==> config.mk <==
export PLATFORM = ihp-sg13g2
export DESIGN_NAME = order_queue_flush
export DESIGN_NICKNAME = d
export VERILOG_FILES = /design/src/rtl/order_queue_flush_pkg.sv /design/src/rtl/order_queue_flush_oq_storage.sv /design/src/rtl/order_queue_flush.sv
export SDC_FILE = /design/constraint.sdc
export NUM_CORES = 1
export LEC_CHECK = 0
export ABC_CLOCK_PERIOD_IN_PS = 1500
export BUFFER_PORTS_ARGS = -buffer_cell sg13g2_buf_2
export CAP_MARGIN = 20
export CORE_ASPECT_RATIO = 0.75
export CORE_MARGIN = 20
export CORE_UTILIZATION = 55
export CTS_CLUSTER_SIZE = 8
export DETAILED_ROUTE_END_ITERATION = 8
export PLACE_DENSITY = 0.88
export SYNTH_ARGS = -nofsm -noshare
export SYNTH_HDL_FRONTEND = slang
export SYNTH_HIERARCHICAL = 1
export SYNTH_SLANG_ARGS = --single-unit
==> constraint.sdc <==
create_clock -name clock -period 1.5 [get_ports clock]
set_clock_uncertainty 0.1 [all_clocks]
set_input_delay 0.075 -clock clock [delete_from_list [all_inputs] [get_ports clock]]
set_output_delay 0.075 -clock clock [all_outputs]
set_load 0.02 [all_outputs]
==> src/rtl/order_queue_flush_pkg.sv <==
// Shared sizing constants for the in-order tag queue and the blocks that
// size their tags from the same source (ROB, dispatch).
package order_queue_flush_pkg;

  // Ceiling log2; used at elaboration time to derive pointer/count widths.
  function automatic int log2_c(input int value);
    int r;
    r = 0;
    while ((1 << r) < value) r = r + 1;
    return r;
  endfunction

  localparam int OQ_WIDTH        = 5;
  localparam int OQ_DEPTH        = 32;
  localparam int OQ_ADDRESSWIDTH = log2_c(OQ_DEPTH) + 1;
  localparam int OQ_AF_LEVEL     = 28;

endpackage

==> src/rtl/order_queue_flush_oq_storage.sv <==
// Entry storage for the order queue: one synchronous write port, one
// asynchronous read port, deliberately no reset on the array.
module oq_storage
  import order_queue_flush_pkg::*;
#(
  parameter int WIDTH = OQ_WIDTH,
  parameter int DEPTH = OQ_DEPTH,
  parameter int AW    = OQ_ADDRESSWIDTH - 1
) (
  input  logic             clock,
  input  logic             we,
  input  logic [AW-1:0]    waddr,
  input  logic [WIDTH-1:0] wdata,
  input  logic [AW-1:0]    raddr,
  output logic [WIDTH-1:0] rdata
);

  logic [WIDTH-1:0] mem [DEPTH];

  // Write the pushed entry at the write pointer.
  always_ff @(posedge clock) begin
    if (we) mem[waddr] <= wdata;
  end

  assign rdata = mem[raddr];

endmodule

==> src/rtl/order_queue_flush.sv <==
// In-order queue of instruction tags between dispatch and retire.
// First-word-fall-through head, push/pop in the same cycle at any
// occupancy, synchronous flush for mispredict recovery, sticky errors.
// Occupancy comes only from the count register; pointers wrap silently.
module order_queue_flush
  import order_queue_flush_pkg::*;
#(
  parameter int WIDTH        = OQ_WIDTH,
  parameter int DEPTH        = OQ_DEPTH,
  parameter int ADDRESSWIDTH = OQ_ADDRESSWIDTH,
  parameter int AF_LEVEL     = OQ_AF_LEVEL
) (
  input  logic                    clock,
  input  logic                    reset,
  input  logic [WIDTH-1:0]        inData,
  input  logic                    new_data,
  input  logic                    out_data,
  input  logic                    flush,
  output logic [WIDTH-1:0]        outData,
  output logic                    full,
  output logic                    empty,
  output logic                    almost_full,
  output logic [ADDRESSWIDTH-1:0] count,
  output logic                    overflow,
  output logic                    underflow
);

  localparam int PW = ADDRESSWIDTH - 1;

  localparam logic [PW-1:0]           PTR_ONE  = {{(PW-1){1'b0}}, 1'b1};
  localparam logic [ADDRESSWIDTH-1:0] CNT_ONE  = {{(ADDRESSWIDTH-1){1'b0}}, 1'b1};
  localparam logic [ADDRESSWIDTH-1:0] CNT_FULL = ADDRESSWIDTH'(DEPTH);
  localparam logic [ADDRESSWIDTH-1:0] CNT_AF   = ADDRESSWIDTH'(AF_LEVEL);

  logic [PW-1:0]    wr_ptr;
  logic [PW-1:0]    rd_ptr;
  logic             push_ok;
  logic             pop_ok;
  logic             wr_en;
  logic [WIDTH-1:0] head_data;

  // Status decodes look only at the count register, never at the requests.
  assign full        = (count == CNT_FULL);
  assign empty       = (count == '0);
  assign almost_full = (count >= CNT_AF);

  // A pop at full frees the slot the same cycle; a pop at empty is rejected
  // even with a push present (no bypass).
  assign pop_ok  = out_data && !empty;
  assign push_ok = new_data && (!full || out_data);
  assign wr_en   = push_ok && !flush;

  oq_storage #(
    .WIDTH (WIDTH),
    .DEPTH (DEPTH),
    .AW    (PW)
  ) u_storage (
    .clock (clock),
    .we    (wr_en),
    .waddr (wr_ptr),
    .wdata (inData),
    .raddr (rd_ptr),
    .rdata (head_data)
  );

  assign outData = empty ? '0 : head_data;

  // Pointer and occupancy update; flush discards any push/pop in its cycle.
  always_ff @(posedge clock or negedge reset) begin
    if (!reset) begin
      wr_ptr <= '0;
      rd_ptr <= '0;
      count  <= '0;
    end else if (flush) begin
      wr_ptr <= '0;
      rd_ptr <= '0;
      count  <= '0;
    end else begin
      if (push_ok) wr_ptr <= wr_ptr + PTR_ONE;
      if (pop_ok)  rd_ptr <= rd_ptr + PTR_ONE;
      case ({push_ok, pop_ok})
        2'b10:   count <= count + CNT_ONE;
        2'b01:   count <= count - CNT_ONE;
        default: count <= count;
      endcase
    end
  end

  // Sticky error flags; only reset clears them, flush leaves them alone.
  always_ff @(posedge clock or negedge reset) begin
    if (!reset) begin
      overflow  <= 1'b0;
      underflow <= 1'b0;
    end else begin
      if (new_data && full && !out_data && !flush) overflow <= 1'b1;
      if (out_data && empty && !flush)             underflow <= 1'b1;
    end
  end

endmodule

==> results.md, run 1 <==
* Port-buffer cells at 25
* Antenna Cells at 0
* Post-synthesis sequential area ratio at 0.545
* First-iteration detailed-routing DRC count at 432
* Relative slew slack at 0.882
* Sw power at 2.43 mW
* CP Data Required Time at 1320 ps
* Main combinational cell family by area after synthesis: multiplexers
* GR Overflow Total at 0
* Clock Latency Late Sink at 370 ps
* Hold Vio Cnt, Final at 0
* Final Wtd Congestion at 0.459
* Pins over their fanout limit at 1
* Crit end category: output port
* Area grow syn2layout at 21.9%
* Worst hold slack at 215 ps
* WL/cell at 31.9 µm
* Synth Flop Type: dfrbpq_1
* CTS H-tree depth at 5
* Critical Path Source Type: register
* Synth Warn # at 4
* Chip width at 237 µm
* Min-Delay Path Class: input pin to async pin
* Worst-path clk slew at 30 ps
* Vias in the first global route at 5,819
* CP Max Fanout at 6
* Nets@finish at 922
* Netlist cell types at 35
* CTS Sinks at 178
* Most common cell after layout, fill and taps aside: mux2_1
* Inst Count DP at 837
* Peak VDD IR at 0.00861 V
* Slowest-stage cell, CP: mux4_1
* CP Class: register to output port
* CP Cell Sequence: buf_8, buf_2, mux4_1, mux2_1, mux4_1, and2_1, buf_2
* Final setup slack of the worst path at -273 ps
* Non-Filler Instances at 924
* Commonest non-fill, non-tap cells in the layout: mux2_1, dfrbpq_1, tiehi, buf_8, buf_1
* Failing checks: fanout limit, setup timing
* # IOs at 26
* XOR/XNOR Fraction of Synth Area at 0.00997
* Worst-Margin Slew at 296 ps
* Final worst path period share at 1.18
* Syn Area/Cell at 25.6 µm²
* Antenna Nets Post-Route at 0
* Starting density of the core at 0.566
* CTS tree: done
* First-pass detailed-route iteration total at 4
* Final wirelength at 29.4 mm
* Fraction of synthesized area in multiplexers at 0.305
* Max incr delay on CP at 240 ps
* Gr usage total at 0.0852
* Register bit count reported by yosys at 178
* Part of the power in registers at 0.519
* Vias/cell at 6.05
* Pre-CTS setup slack at 14.7 ps
* Die area at 0.0445 mm²
* Design Area, Final at 0.0195 mm²
* Total Power at 13.3 mW
* PwrDens at 679 mW/mm²
* Rows at 38
* Die Ht at 188 µm
* Fin. max-slew vios at 0
* Cell Area, Placed at 0.0174 mm²
* Maxcap violations at 0
* Largest net degree at the start of global routing at 17
* Post-Syn Instances at 625
* Max clock buf depth at 3
* Clock power share at 0.356
* Fillers at 1,117
* Initial antenna violation count at 0
* Core ar. at 0.0283 mm²
* Compound-Gate Fraction of Synth Area at 0.0107
* Int Power at 10.8 mW
* Unrepaired setup endpoints after global routing: yes
* Via Count at 5,593
* Remaining DRCs at 0
* Sw frac at 0.183
* Leakage at 714 nW
* Share of cells above drive strength 1 at 0.186
* WP data arrival at 1600 ps
* Global-route wire length before repair at 42.9 mm
* Tmin final at 1770 ps
* Outcome: finished with violations
* # Taps at 0
* TritonCTS Buffers at 49
* Root Buffer: buf_8
* Final setup viols at 5
* Post-Syn Area at 0.0160 mm²
* Comb power frac at 0.125
* Dpl hpwl at 20.1 mm
* Fmax at 564 MHz
* Post-synthesis simple-gate area fraction at 0.0813
power by group through the flow:
| stage | combinational (mW) | clock (mW) | sequential, mW |
|---|---|---|---|
| finish | 1.66 | 4.72 | 6.88 |
| global route | 1.75 | 4.95 | 6.89 |
| CTS | 1.58 | 4.75 | 6.87 |
| detailed placement | 1.52 | 0 | 6.92 |
| global placement | 1.49 | 0 | 6.91 |
| floorplan | 1.20 | 0 | 6.92 |
layer usage:
| layer | part of all wire | vias to the layer above | routed length (µm) | global-route usage |
|---|---|---|---|---|
| Metal5 | 0.00092 | - | 27 | 0 |
| Metal4 | 0.032 | 2 | 930 | 0.00231 |
| Metal3 | 0.44 | 141 | 13000 | 0.141 |
| Metal2 | 0.53 | 2591 | 15500 | 0.203 |
| Metal1 | - | 2859 | - | - |
final timing paths:
| path | startpoint | to | slack, ps | cells after the start |
|---|---|---|---|---|
| max in group asynchronous | reset | wr_ptr[2] | 780 | 3 |
| min | reset | underflow | 220 | 2 |
| min in group clock | u_storage/mem[19][1] | u_storage/mem[19][1] | 220 | 1 |
| min reg2reg | u_storage/mem[19][1] | u_storage/mem[19][1] | 220 | 1 |
| max | rd_ptr[2] | outData[3] | -270 | 7 |
| max reg2reg | count[5] | count[4] | 50 | 6 |
synthesized netlist by cell type, types with 8 or more instances:
| cell type | number | share of area |
|---|---|---|
| mux2_1 | 186 | 0.21 |
| dfrbpq_1 | 178 | 0.54 |
| mux4_1 | 37 | 0.088 |
| nor2_2 | 30 | 0.020 |
| nor2_1 | 29 | 0.013 |
| buf_1 | 23 | 0.010 |
| nand2_1 | 12 | 0.0054 |
| nand3_1 | 10 | 0.0057 |
| xor2_1 | 9 | 0.0082 |
| and2_1 | 8 | 0.0045 |
through the flow:
stage / TNS (ps) / utilization
floorplan: -823 / -
global placement: 0 / 0.615
detailed placement: 0 / 0.615
CTS: -1350 / 0.681
global route: -1620 / 0.690
finish: -1300 / 0.690
area by class of cell:
type	instances	area, µm²	share of cell area
repair buffers	124	1450	0.0743
tie cells	160	1160	0.0595
clock inverters	14	76.2	0.00390
multi-input cells	392	6560	0.336
inverters	7	38.1	0.00195
clock buffers	49	1500	0.0771
flip-flops and latches	178	8730	0.447
cells by family after synthesis:
| logic type | Yosys count |
|---|---|
| DFF | 178 |
| other | 1 |
| AOI/OAI and AO/OA | 17 |
| buffers and inverters | 54 |
| xor gates and xnor gates | 11 |
| and+or+nand+nor | 136 |
| muxes | 228 |
state kept, by name, indices dropped and copies added (netlist names):
name	flops
underflow	1
wr_ptr	5
rd_ptr	5
u_storage/mem	160
count	6
overflow	1
worst max-delay path: cells and delay by family, from the launching register on:
family                 cells  cell delay, ps
buffers and inverters      3             330
DFF                        1             200
muxes                      3             590
and+or+nand+nor            1             110
repair_timing:
action	CTS	global route
setup endpoints to repair	5	100
endpoints found under the hold margin	53	0
pin swaps	2	9
gates resized for setup	16	12
hold buffers	9	0
setup buffers	5	10
Note: power is estimated with default switching activity, not from simulation.
==> inputs of run 2 (changes only) <==
- CORE_UTILIZATION: 55 -> 56
- CTS_BUF_LIST: unset -> sg13g2_buf_4
- PLACE_DENSITY: 0.88 -> 0.89
==> run 2 against run 1 <==
  * The flow still finishes with violations (fanout limit, setup timing)
  * Register-to-register slack worse by 20 ps
  * Sequential share of layout area up 1.5 points
  * Cell area down 3.2%
  * Die area down 1.4%
  * Non-clock buffer count up 2
  * Maximum frequency about the same
  * Hold slack worse by 58 ps
  * Clock power down 49%
  * Total power down 18%
  * Global-route usage down 0.24 points
  * Worst setup slack about the same
  * Sequential cell count unchanged
  * Critical path type unchanged
  * Largest cell class unchanged
==> results.md, run 2 (same netlist as run 1, synthesis figures left out) <==
* Antenna Cells at 0
* CP Class: register to output port
* Biggest registers after layout: u_storage/mem x160, count x6
* Final wirelength at 27.7 mm
* Vias in the first global route at 5,819
* Initial antenna violation count at 0
* Final Wtd Congestion at 0.458
* Most common cell after layout, fill and taps aside: mux2_1
* # IOs at 26
* Nets@finish at 924
* CP Cell Sequence: buf_8, buf_16, buf_1, mux4_1, mux2_1, mux4_1, and2_1, buf_2
* Commonest non-fill, non-tap cells in the layout: mux2_1, dfrbpq_1, tiehi, buf_1, buf_4
* CP Data Required Time at 1320 ps
* Final setup slack of the worst path at -273 ps
* Routed length on Metal3 at 12.3 mm
* Pre-CTS setup slack at 0.145 ps
* Metal2 WL at 14.7 mm
* PwrDens at 577 mW/mm²
* Crit end category: output port
* Final worst path period share at 1.18
* Tmin final at 1770 ps
* # Taps at 0
* Max incr delay on CP at 220 ps
* CTS H-tree depth at 5
* Hold Vio Cnt, Final at 0
* Worst-Margin Slew at 287 ps
* Root Buffer: buf_4
* Outcome: finished with violations
* Antenna Nets Post-Route at 0
* First-pass detailed-route iteration total at 4
* Maxcap violations at 0
* CTS tree: done
* CTS Sinks at 178
* Area grow syn2layout at 18.0%
* Vias/cell at 5.97
* Via Count at 5,528
* Min-Delay Path Class: input pin to async pin
* Rows at 38
* Pins over their fanout limit at 1
* Chip width at 235 µm
* Critical Path Source Type: register
* Worst-path clk slew at 50 ps
* Max clock buf depth at 3
* Peak VDD IR at 0.0120 V
* First-iteration detailed-routing DRC count at 266
* Die Ht at 186 µm
* Core ar. at 0.0280 mm²
* Relative slew slack at 0.885
* GR Overflow Total at 0
* Total Power at 10.9 mW
* Fmax at 564 MHz
* Failing checks: fanout limit, setup timing
* Starting density of the core at 0.572
* WP data arrival at 1600 ps
* Multi-input gate area at 0.00657 mm²
* Final setup viols at 5
* WL/cell at 29.9 µm
* Top layer in use: Metal4
* Fillers at 1,141
* Largest Register: u_storage/mem
* Remaining DRCs at 0
* Gr usage total at 0.0828
* Register Area at 0.00873 mm²
* Unrepaired setup endpoints after global routing: yes
* Fin. max-slew vios at 0
* Clock Latency Late Sink at 390 ps
* Metal4 routed WL at 714 µm
* Die area at 0.0439 mm²
* Largest net degree at the start of global routing at 17
* Slowest-stage cell, CP: dfrbpq_2
* Dpl hpwl at 19.3 mm
* Port-buffer cells at 25
* CP Max Fanout at 6
* Global-route wire length before repair at 41.0 mm
* Crit path top cell by count: mux4_1
* Total Neg Setup Slack at -1300 ps
* Number of flip-flops in the largest register at 160
* TritonCTS Buffers at 49
* Share of cells above drive strength 1 at 0.195
* Leakage at 714 nW
## run 2: cell types whose count changed in the layout (fill, tap and decap cells not counted), sizes merged
cell and change:
buf +2
## run 2: layer usage
layer   up-vias  track usage
Metal2     2539        0.203
Metal1     2857            -
Metal5        -            0
Metal4        0            0
Metal3      132        0.136
## run 2: metrics by stage
stage                     instance area, µm²  hold WS, ps  cells  utilization
final                                  18900          158    926        0.675
after global routing                   18900          114    926        0.675
after CTS                              18600          132    913        0.663
after detailed placement               17400          181    835        0.621
after global placement                 17400          180    835        0.621
after floorplan                        17200         72.0    784            -
## run 2: final timing paths
kind	startpoint	end	slack, ps	cells after the start
hold reg to reg	overflow	overflow	220	2
min in group clock	overflow	overflow	220	2
setup reg to reg	count[3]	u_storage/mem[20][3]	30	9
setup / recovery	rd_ptr[2]	outData[3]	-270	8
max in group asynchronous	reset	count[5]	840	3
hold / removal	reset	count[1]	160	2
## run 2: final cells by class
| cell class | count | area share |
|---|---|---|
| flip-flops and latches | 178 | 0.462 |
| multi-input cells | 392 | 0.348 |
| repair buffers | 126 | 0.0846 |
| tie cells | 160 | 0.0615 |
| clock buffers | 49 | 0.0377 |
| clock inverters | 14 | 0.00403 |
| inverters | 7 | 0.00202 |
## run 2: repair_timing
item | CTS | global route
resized for setup | 20 | 21
hold endpoints to repair | 51 | 0
setup buffers | 5 | 14
setup endpoints to repair | 11 | 92
hold buffers | 10 | 0
pin swaps | 7 | 15
## run 2: report_power, final
group	internal [mW]	switching [mW]
Sequential	6.74	0.114
Combinational	0.899	0.754
Clock	1.22	1.17
Total	8.86	2.04
## run 2: critical path, delay by kind of cell (launching register included)
family | cells | cell delay, ps
AND/OR/NAND/NOR | 1 | 90
flip-flops | 1 | 220
buffers and inverters | 4 | 390
multiplexers | 3 | 520
==> inputs of run 3 (changes only) <==
- ABC_AREA: unset -> 1
- CORE_UTILIZATION: 56 -> 57
- PLACE_DENSITY: 0.89 -> 0.9
==> run 3 against run 2 <==
  * The run still ends with fanout limit, setup timing unresolved
  * Non-clock buffer count rose by 84
  * Cell count grew 61%
  * Synthesized cell count up 82%
  * Worst setup slack worse by 52 ps
  * Core utilization is 4.9 points higher
  * Via count grew 56%
  * Die area increased by 3.3%
  * Sequential share of layout area down 4.0 points
  * Synthesized area increased by 5.9%
  * Hold slack got worse by 16 ps
  * Critical endpoint is now outData[4]
  * Critical path type unchanged
  * Cell area increased by 9.4%
==> results.md, run 3 <==
* Min-Delay Path Class: input pin to register
* CP Data Required Time at 1320 ps
* WL/cell at 23.8 µm
* Final worst path period share at 1.22
* Unrepaired setup endpoints after global routing: yes
* Global-route wire length before repair at 54.7 mm
* Vias/cell at 5.81
* Rows at 38
* Netlist cell types at 26
* Share of cells above drive strength 1 at 0.162
* Ranking of synthesized cells by area: dfrbpq_1, nand2_1, o21ai_1
* Worst hold slack at 142 ps
* Maxcap violations at 0
* Vias in the first global route at 8,386
* Gr usage total at 0.101
* Buf+Inv Stages, Crit Path at 4
* Relative slew slack at 0.795
* Dpl hpwl at 25.1 mm
* Outcome: finished with violations
* CTS tree: done
* Max incr delay on CP at 230 ps
* First-pass detailed-route iteration total at 5
* Critical Path Source Type: register
* Die area at 0.0453 mm²
* Tmin final at 1820 ps
* Number of flip-flops in the largest register at 160
* Area grow syn2layout at 21.9%
* Final wirelength at 35.5 mm
* Largest net degree at the start of global routing at 17
* Final Wtd Congestion at 0.482
* Total Power at 12.0 mW
* Count leader, synth: nand2_1
* Post-Syn Instances at 1,136
* Slowest-stage cell, CP: dfrbpq_2
* Failing checks: fanout limit, setup timing
* Leakage at 628 nW
* Most common cell after layout, fill and taps aside: nand2_1
* Fmax at 548 MHz
* Top-area cell type share of the netlist area at 0.514
* Design Area, Final at 0.0207 mm²
* Synth cell count leaders: nand2_1, dfrbpq_1, o21ai_1, nand3_1, inv_1
* Crit end category: output port
* Post-synthesis sequential area ratio at 0.514
* Commonest non-fill, non-tap cells in the layout: nand2_1, dfrbpq_1, o21ai_1, tiehi, nand3_1
* Synth area leader: dfrbpq_1
* CP Cell Sequence: buf_8, buf_2, buf_4, nor2_1, nand3b_1, nand3_1, nand3_1, nand2_1, nand2_2, nand2_2, nor2b_2, buf_8
* Max clock buf depth at 3
* Fin. max-slew vios at 0
* Hold Vio Cnt, Final at 0
* Port-buffer cells at 25
* Nets@finish at 1,486
* Peak VDD IR at 0.00991 V
* Remaining DRCs at 0
* CP Class: register to output port
* Register bit count reported by yosys at 178
* WP data arrival at 1650 ps
* Final setup slack of the worst path at -325 ps
* Via Count at 8,649
* Core ar. at 0.0285 mm²
* PwrDens at 579 mW/mm²
* Synth Flop Type: dfrbpq_1
* Starting density of the core at 0.594
* Worst-Margin Slew at 513 ps
* Post-Syn Area at 0.0170 mm²
* Final setup viols at 5
* Worst-path clk slew at 50 ps
* Crit-path leading delay family: simple AND/OR/NAND/NOR gates
* Pins over their fanout limit at 1
* # Taps at 0
* Synth Warn # at 4
* CP Max Fanout at 8
* Initial antenna violation count at 0
* Die Ht at 189 µm
* First-iteration detailed-routing DRC count at 555
* Fillers at 1,253
* Chip width at 239 µm
* Root Buffer: buf_4
* Cell Area, Placed at 0.0188 mm²
* GR Overflow Total at 0
* Syn Area/Cell at 14.9 µm²
* Largest Register: u_storage/mem
* CTS H-tree depth at 5
* TritonCTS Buffers at 49
* Clock Latency Late Sink at 400 ps
* Final core utilization at 0.724
* Antenna Nets Post-Route at 0
* CTS Sinks at 178
* Biggest registers after layout: u_storage/mem x160, count x6
* # IOs at 26
* Antenna Cells at 0
run 3: final timing paths:
check | endpoint | slack (ps) | startpoint | cells past startpoint
min reg2reg | underflow | 190 | underflow | 1
min in group asynchronous | count[4] | 150 | reset | 2
max | outData[4] | -320 | rd_ptr[2] | 12
min | wr_ptr[1] | 140 | flush | 3
max in group asynchronous | wr_ptr[2] | 860 | reset | 3
max reg2reg | wr_ptr[0] | 40 | count[2] | 10
run 3: stage by stage:
step | cells | TNS [ps] | setup slack [ps]
2_1_floorplan | 1295 | 0 | 133
3_3_place_gp | 1396 | 0 | 61.2
3_5_place_dp | 1398 | -302 | -76.6
4_1_cts | 1479 | -1530 | -318
5_1_grt | 1488 | -2680 | -471
6_report | 1488 | -1520 | -325
run 3: cell type report:
type | count | area, µm² | area share
Clock inverter | 14 | 76.2 | 0.00369
Multi-Input combinational cell | 801 | 6850 | 0.331
Inverter | 76 | 484 | 0.0234
Timing Repair Buffer | 210 | 2660 | 0.129
Sequential cell | 178 | 8730 | 0.422
Clock buffer | 49 | 711 | 0.0344
Tie cell | 160 | 1160 | 0.0562
run 3: cells by family after synthesis:
family / share of synthesized area
and+or+nand+nor: 0.290
AOI/OAI and AO/OA: 0.102
DFF: 0.514
buffers and inverters: 0.0910
xor gates and xnor gates: 0.00257
other: 0.000428
run 3: where the power goes:
part           internal (mW)  total, mW  switching (mW)
clock                   1.22       2.42            1.19
combinational           1.14       2.56            1.43
sequential              6.83       6.98           0.144
run 3: per-layer routing:
metal | part of all wire | GRT usage | vias to the layer above | routed length, µm
Metal5 | 0 | 0 | - | 0
Metal4 | 0.064 | 0.00432 | 0 | 2280
Metal3 | 0.44 | 0.168 | 387 | 15800
Metal2 | 0.49 | 0.242 | 3935 | 17400
Metal1 | - | - | 4327 | -
run 3: worst min-delay path: stages:
cell	delay, ps
dlygate4sd3_1	350
buf_2	120
nor3_1	70
run 3: repair_timing:
action,4_1_cts,5_1_grt
endpoints found under the hold margin,33,0
setup buffers,8,10
endpoints found under the setup margin,23,145
hold buffers,10,0
gates resized for setup,59,77
gates cloned,0,0
pin swaps,18,22
